## src/rtl/ascon_round_downcounter.sv

```systemverilog
// ascon_round_downcounter
// Loadable down-counter that sequences a programmed number of ASCON
// permutation rounds. start_i arms it with cnt_i, each en_i tick in RUN
// steps the count down, and the tick taken at zero ends the sequence with
// a one-cycle done_o pulse.
// Optional feature macro: ASCON_ROUND_DOWNCNT_RELOAD_EN adds reload_i.
// When reload_i is high on the final tick, the counter re-arms from the
// value latched at start (rld_q) and stays in RUN.
module ascon_round_downcounter #(
  parameter int WIDTH = 4
) (
  input  logic             clk,
  input  logic             rst_n,
  input  logic             start_i,
  input  logic [WIDTH-1:0] cnt_i,
  input  logic             en_i,
  input  logic             abort_i,
`ifdef ASCON_ROUND_DOWNCNT_RELOAD_EN
  input  logic             reload_i,
`endif
  output logic [WIDTH-1:0] cnt_o,
  output logic             busy_o,
  output logic             last_o,
  output logic             done_o
);

  typedef enum logic {IDLE = 1'b0, RUN = 1'b1} state_t;

  state_t           state_q, state_d;
  logic [WIDTH-1:0] cnt_q, cnt_d;
  logic             done_q, done_d;
  logic             final_tick;

`ifdef ASCON_ROUND_DOWNCNT_RELOAD_EN
  logic [WIDTH-1:0] rld_q, rld_d;
`endif

  // A tick taken while the count is already zero ends the sequence.
  assign final_tick = (state_q == RUN) && en_i && (cnt_q == '0);

  // State, count and done registers; synchronous active-low reset.
  always_ff @(posedge clk) begin
    if (!rst_n) begin
      state_q <= IDLE;
      cnt_q   <= '0;
      done_q  <= 1'b0;
`ifdef ASCON_ROUND_DOWNCNT_RELOAD_EN
      rld_q   <= '0;
`endif
    end else begin
      state_q <= state_d;
      cnt_q   <= cnt_d;
      done_q  <= done_d;
`ifdef ASCON_ROUND_DOWNCNT_RELOAD_EN
      rld_q   <= rld_d;
`endif
    end
  end

  // Next-state: abort beats start, start beats a tick. A start on the
  // final tick restarts the sequence and swallows that done pulse.
  always_comb begin
    state_d = state_q;
    cnt_d   = cnt_q;
    done_d  = 1'b0;
`ifdef ASCON_ROUND_DOWNCNT_RELOAD_EN
    rld_d   = rld_q;
`endif
    if (abort_i) begin
      state_d = IDLE;
      cnt_d   = '0;
    end else if (start_i) begin
      state_d = RUN;
      cnt_d   = cnt_i;
`ifdef ASCON_ROUND_DOWNCNT_RELOAD_EN
      rld_d   = cnt_i;
`endif
    end else if (final_tick) begin
      done_d = 1'b1;
`ifdef ASCON_ROUND_DOWNCNT_RELOAD_EN
      if (reload_i) begin
        cnt_d = rld_q;
      end else begin
        state_d = IDLE;
      end
`else
      state_d = IDLE;
`endif
    end else if ((state_q == RUN) && en_i) begin
      cnt_d = cnt_q - WIDTH'(1);
    end
  end

  assign cnt_o  = cnt_q;
  assign busy_o = (state_q == RUN);
  assign last_o = busy_o && (cnt_q == '0);
  assign done_o = done_q;

endmodule
```

## config.mk

```make
export PLATFORM = ihp-sg13g2
export DESIGN_NAME = ascon_round_downcounter
export DESIGN_NICKNAME = d
export VERILOG_FILES = /design/src/rtl/ascon_round_downcounter.sv
export SDC_FILE = /design/constraint.sdc
export NUM_CORES = 1
export LEC_CHECK = 0
export BUFFER_PORTS_ARGS = -buffer_cell sg13g2_buf_4
export CAP_MARGIN = 20
export CELL_PAD_IN_SITES_DETAIL_PLACEMENT = 2
export CELL_PAD_IN_SITES_GLOBAL_PLACEMENT = 2
export CORE_AREA = 24 24 87 90
export CTS_CLUSTER_SIZE = 4
export DETAILED_ROUTE_END_ITERATION = 12
export DIE_AREA = 0 0 111 114
export PLACE_DENSITY_LB_ADDON = 0.1
export SYNTH_ARGS = -nofsm -noshare
export SYNTH_HDL_FRONTEND = slang
export SYNTH_SLANG_ARGS = --single-unit
```

## constraint.sdc

```tcl
create_clock -name clk -period 0.9 [get_ports clk]
set_clock_uncertainty 0.2 [all_clocks]
set_input_delay 0.045 -clock clk [delete_from_list [all_inputs] [get_ports clk]]
set_output_delay 0.045 -clock clk [all_outputs]
set_load 0.005 [all_outputs]
```

==> results of run 1 <==
[power groups by stage]
| stage | Sequential [mW] | Combinational (mW) | Clock [mW] |
|---|---|---|---|
| after global placement | 0.382 | 0.0906 | 0 |
| after detailed placement | 0.382 | 0.0914 | 0 |
| after CTS | 0.377 | 0.108 | 0.134 |
| after global routing | 0.378 | 0.123 | 0.152 |
| after floorplan | 0.383 | 0.0364 | 0 |
| final | 0.378 | 0.112 | 0.129 |
[cell usage in the layout, fill, tap and decap left out, types with 3 or more instances in the layout]
cell,instances
inv_1,3
buf_4,15
a21oi_1,3
buf_1,13
buf_2,6
dlygate4sd3_1,5
tiehi,6
dfrbpq_2,4
[per-layer routing]
metal | part of all wire | track usage
Metal3 | 0.45 | 0.0378
Metal2 | 0.55 | 0.0505
Metal5 | 0 | 0
Metal4 | 0 | 0
[sequential cells by signal, indices dropped and copies added (netlist names)]
| register | flops |
|---|---|
| cnt_o | 4 |
| busy_o | 1 |
| done_o | 1 |
[path summary, 6_finish.rpt]
check                   startpoint                    end  cells after the start  slack (ns)
max          cnt_o[3]$_SDFFE_PP0P_                 last_o                      3       -0.12
min reg2reg    busy_o$_SDFFE_PP0P_      done_o$_SDFF_PP0_                      3        0.20
min                        start_i  cnt_o[3]$_SDFFE_PP0P_                      4       -0.04
max reg2reg  cnt_o[3]$_SDFFE_PP0P_  cnt_o[0]$_SDFFE_PP0P_                      4       -0.11
[worst register-to-register path, stage by stage, from the launching register on]
cell      delay, ns
dfrbpq_2       0.19
nor4_2         0.21
buf_2          0.14
or3_1          0.08
a221oi_1       0.06
[what timing repair did]
| action | in CTS | in global routing |
|---|---|---|
| endpoints found under the setup margin | 7 | 7 |
| gates resized for setup | 1 | 3 |
| hold buffers | 4 | 1 |
| hold endpoints to repair | 6 | 6 |
| setup buffers | 2 | 0 |
| pin swaps | 8 | 4 |
[cells by family after synthesis]
kind of cell,share of synthesized area
AO/OA/AOI/OAI,0.140
buffers and inverters,0.0570
flip-flops,0.462
other,0.0114
AND/OR/NAND/NOR,0.331
[layout make-up]
type	instances	area, sq um
Clock buffer	3	27.2
Fill cell	283	2670
Inverter	4	23.6
Multi-Input combinational cell	27	312
Sequential cell	6	301
Tie cell	6	43.5
Timing Repair Buffer	36	421
==> impl_metrics.ini, run 1 <==
[synth]
netlist.area_leader.share = 0.462
syn_avg_cell_area_sq_um = 16.3
synthTopCellsByArea = dfrbpq_1 46%, nor4_2 6.8%, a21oi_1 5.7%, a221oi_1 4.6%, inv_1 3.4%
ys_seq_elements = 6
yosys_warnings = 1
synth.most_common_cell = dfrbpq_1
netlist_top_cells_count = 6 x dfrbpq_1, 4 x a21oi_1, 4 x inv_1
ys_seq_area_frac = 0.462
synth_ff_type = dfrbpq_1
syn_area_sq_um = 637
synth_cells = 39
ys_types = 22
yosys.area.top_type = dfrbpq_1

[timing]
finalHoldViolations = 6
finalMaxSlewViolations = 0
drv_fanout = 0
max_freq_ghz = 0.979
setup_violations = 7
finalSetupTns_ns = -0.612
rsz0062_at_grt = yes
holdWs_ns = -0.0396
slew-limit-headroom = 0.922
period_minus_slack_ns = 1.02
finalCritPeriodShare = 1.13
tightestPinTransition_ns = 0.195
setup_ws_ns = -0.121

[power_and_ir_drop]
vdd_ir_drop_max_mv = 2.13
p_sw_frac = 0.183
p_switching_mw = 0.113
power.total_mw = 0.618
seqPwrFrac = 0.611
clock_power_share = 0.208
pwr-share-comb = 0.180
power_leakage_nw = 170
p_per_area_nw_per_um2 = 548
internal-power_mw = 0.505

[die]
chipHeight_um = 114
tap-cell-count = 0
die_w_um = 111
coreArea_sq_um = 3800
rows = 16
initial_core_util = 0.167
io_pins = 16
design.die.area_sq_um = 12700

[cts]
clock-sinks = 6
clockBufferDepth = 2
path_clk_slew_ns = 0.04
clkLatencyLatePin_ns = 0.15
cts_tree = built
numCtsBuffers = 3
h-tree-depth = 1
root_buffer = buf_2

[run_status]
violations = hold timing, setup timing
run_status = complete, but fails checks

[layout]
num_antenna_cells = 0
drive_gt1_frac = 0.402
final_cell_count_no_fill = 82
design_area_sq_um = 1130
final_nets = 93
final_core_util = 0.297
syn_to_final_growth_pct = 77.2

[detailed_routing]
wl_metal3_um = 825
drt-total-wl_mm = 1.83
drc = 0
vias = 379
via_per_inst = 4.62
wl_metal4_um = 0
antenna_left = 0
drt_iter0_drc = 29
first_pass_iters = 2
routedWlPerCell_um = 22.3
wl_metal2_mm = 1.00

[grt]
first_global_vias = 451
grt_pass1_wl_mm = 2.79
grt_overflow = 0
grt_max_degree = 9
antenna_found_initial = 0
grtUsageTotal = 0.0217

[critical_path]
max_stage_delay_ns = 0.21
path_cells = nor4_2, and2_1, buf_4
cp-end-kind = primary output
critPathRequiredTime_ns = 0.65
path_delay_family = simple AND/OR/NAND/NOR gates
cp-start-kind = flip-flop
worstPathArrival_ns = 0.78
path_max_fanout = 3
slowest_stage = nor4_2
path_buf_inv = 1
path_class = reg2out

[place]
dp_hpwl_mm = 1.47
preCtsSetupSlack_ns = -0.0833
placed_area_sq_um = 991
port-buffer-count = 15
gp_congestion = 0.486
placed_cells = 72

[flow_run]
maxCapViolations = 0

[hold_path]
min_path_type = in2reg
No activity file was read; power rests on OpenSTA's default activity.
==> run 2: changes to the inputs <==
==> constraint.sdc (replaced) <==
create_clock -name clk -period 1.21 [get_ports clk]
set_clock_uncertainty 0.2 [all_clocks]
set_input_delay 0.0605 -clock clk [delete_from_list [all_inputs] [get_ports clk]]
set_output_delay 0.0605 -clock clk [all_outputs]
set_load 0.005 [all_outputs]
==> run 2 against run 1 <==
  * The flow now finishes without violations
  * Clock-buffer cell count unchanged
  * Flip-flop and latch count unchanged
  * Total power down 26%
  * Die area unchanged
  * Combinational power down 35%
  * Sequential share of layout area up 1.3 points
  * Sequential power down 26%
  * Via count down 9.8%
  * Worst hold slack better by 0.070 ns
  * Cell count down 15%
  * Utilization down 2.1 points
  * Highest routed layer unchanged
==> impl_metrics.ini, run 2 (synthesis gave the netlist of run 1 again) <==
[layout]
num_antenna_cells = 0
design_area_sq_um = 1050
mostFrequentLayoutCells = 14 x buf_4, 7 x dlygate4sd3_1, 6 x dfrbpq_1, 6 x tiehi
largest_reg_flops = 4
final_nets = 81
layout_commonest_cell = buf_4
drive_gt1_frac = 0.329
syn_to_final_growth_pct = 64.7

[grt]
grt_pass1_wl_mm = 2.65
first_global_vias = 388
grt_overflow = 0
grt_max_degree = 8
grtUsageTotal = 0.0204
antenna_found_initial = 0

[critical_path]
cp-start-kind = input port
worstPathArrival_ns = 0.97
path_class = in2reg
cp-endpoint = cnt_o[2]$_SDFFE_PP0P_
cp-end-kind = flip-flop
worstReg2RegEnd = cnt_o[2]$_SDFFE_PP0P_
timing.rr.start = busy_o$_SDFFE_PP0P_
crit_path_start = cnt_i[2]
critPathRequiredTime_ns = 1.03
path_max_fanout = 1
ff2ff_path_depth = 4
r2r_slack_ns = 0.21

[timing]
setup_violations = 0
finalSetupTns_ns = 0
rsz0062_at_grt = no
finalCritPeriodShare = 0.949
slew-limit-headroom = 0.909
max_freq_ghz = 0.871
period_minus_slack_ns = 1.15
tightestPinTransition_ns = 0.227
finalMaxSlewViolations = 0
drv_fanout = 0
finalHoldViolations = 0

[detailed_routing]
vias = 342
antenna_left = 0
drc = 0
first_pass_iters = 2
drt_iter0_drc = 15
via_per_inst = 4.89
drt-total-wl_mm = 1.68
routedWlPerCell_um = 24.0

[cts]
cts_tree = built
root_buffer = buf_2
clock-sinks = 6
cts_setup_buffers = 0
h-tree-depth = 1
numCtsBuffers = 3
path_clk_slew_ns = 0.05
clockBufferDepth = 2
clkLatencyLatePin_ns = 0.15

[die]
rows = 16
design.die.area_sq_um = 12700
die_w_um = 111
initial_core_util = 0.167
chipHeight_um = 114
io_pins = 16
coreArea_sq_um = 3800
tap-cell-count = 0

[flow_run]
maxCapViolations = 0

[run_status]
run_status = complete, no violations

[place]
dp_hpwl_mm = 1.30
gp_congestion = 0.489
placed_area_sq_um = 884
port-buffer-count = 15

[hold_path]
min_path_type = in2reg

[power_and_ir_drop]
p_per_area_nw_per_um2 = 434
vdd_ir_drop_max_mv = 4.60
power_leakage_nw = 175
==> run 2: cell types whose count changed in the layout (fill, tap and decap cells not counted), moves of 2 or more <==
cell / change
buf_1: -12
buf_2: -3
dfrbpq_1: +4
dfrbpq_2: -4
dlygate4sd3_1: +2
==> run 2: critical path, cell delays in order <==
cell	delay [ns]
dlygate4sd3_1	0.35
buf_4	0.08
nor2b_1	0.03
dlygate4sd3_1	0.38
nor3_2	0.07
==> run 2: metal layers <==
metal   wire length (um)  share of wire  vias to the layer above  global-route usage
Metal5                 0              0                        -                   0
Metal4                 0              0                        0                   0
Metal3               721           0.43                        0              0.0324
Metal2               957           0.57                      145              0.0517
Metal1                 -              -                      197                   -
==> run 2: stage by stage <==
| stage | hold WS (ns) | setup WS (ns) | util | power, mW | std cells |
|---|---|---|---|---|---|
| 2_1_floorplan | -0.0212 | 0.290 | - | 0.310 | 44 |
| 3_3_place_gp | 0.0593 | 0.222 | 0.232 | 0.341 | 59 |
| 3_5_place_dp | 0.0591 | 0.219 | 0.232 | 0.340 | 59 |
| 4_1_cts | 0.0334 | 0.00469 | 0.274 | 0.458 | 70 |
| 5_1_grt | 0.0474 | 0.0397 | 0.276 | 0.477 | 70 |
| 6_report | 0.0304 | 0.0621 | 0.276 | 0.455 | 70 |
==> run 2: layout make-up <==
cell class | instances | area (sq um)
Sequential cell | 6 | 294
Multi-Input combinational cell | 27 | 299
Clock buffer | 3 | 27.2
Tie cell | 6 | 43.5
Timing Repair Buffer | 24 | 363
Fill cell | 280 | 2750
Inverter | 4 | 21.8
==> run 2: report_power, final <==
group | switching [mW] | internal [mW]
Sequential | 0.00580 | 0.275
Clock | 0.0522 | 0.0489
Combinational | 0.0265 | 0.0458
==> run 2: timing repair <==
item | CTS | global route
endpoints found under the hold margin | 6 | 0
setup endpoints to repair | 0 | 1
hold buffers | 8 | 0
gates resized for setup | 0 | 2
==> run 2: worst min-delay path by stage <==
stage / startpoint / to / slack, ns / depth (start not counted)
5_1_grt: abort_i / done_o$_SDFF_PP0_ / 0.05 / 3
3_5_place_dp: cnt_i[0] / cnt_o[0]$_SDFFE_PP0P_ / 0.06 / 3
2_1_floorplan: cnt_i[0] / cnt_o[0]$_SDFFE_PP0P_ / -0.02 / 2
3_3_place_gp: cnt_i[1] / cnt_o[1]$_SDFFE_PP0P_ / 0.06 / 3
4_1_cts: abort_i / done_o$_SDFF_PP0_ / 0.03 / 3
6_report: abort_i / done_o$_SDFF_PP0_ / 0.03 / 3
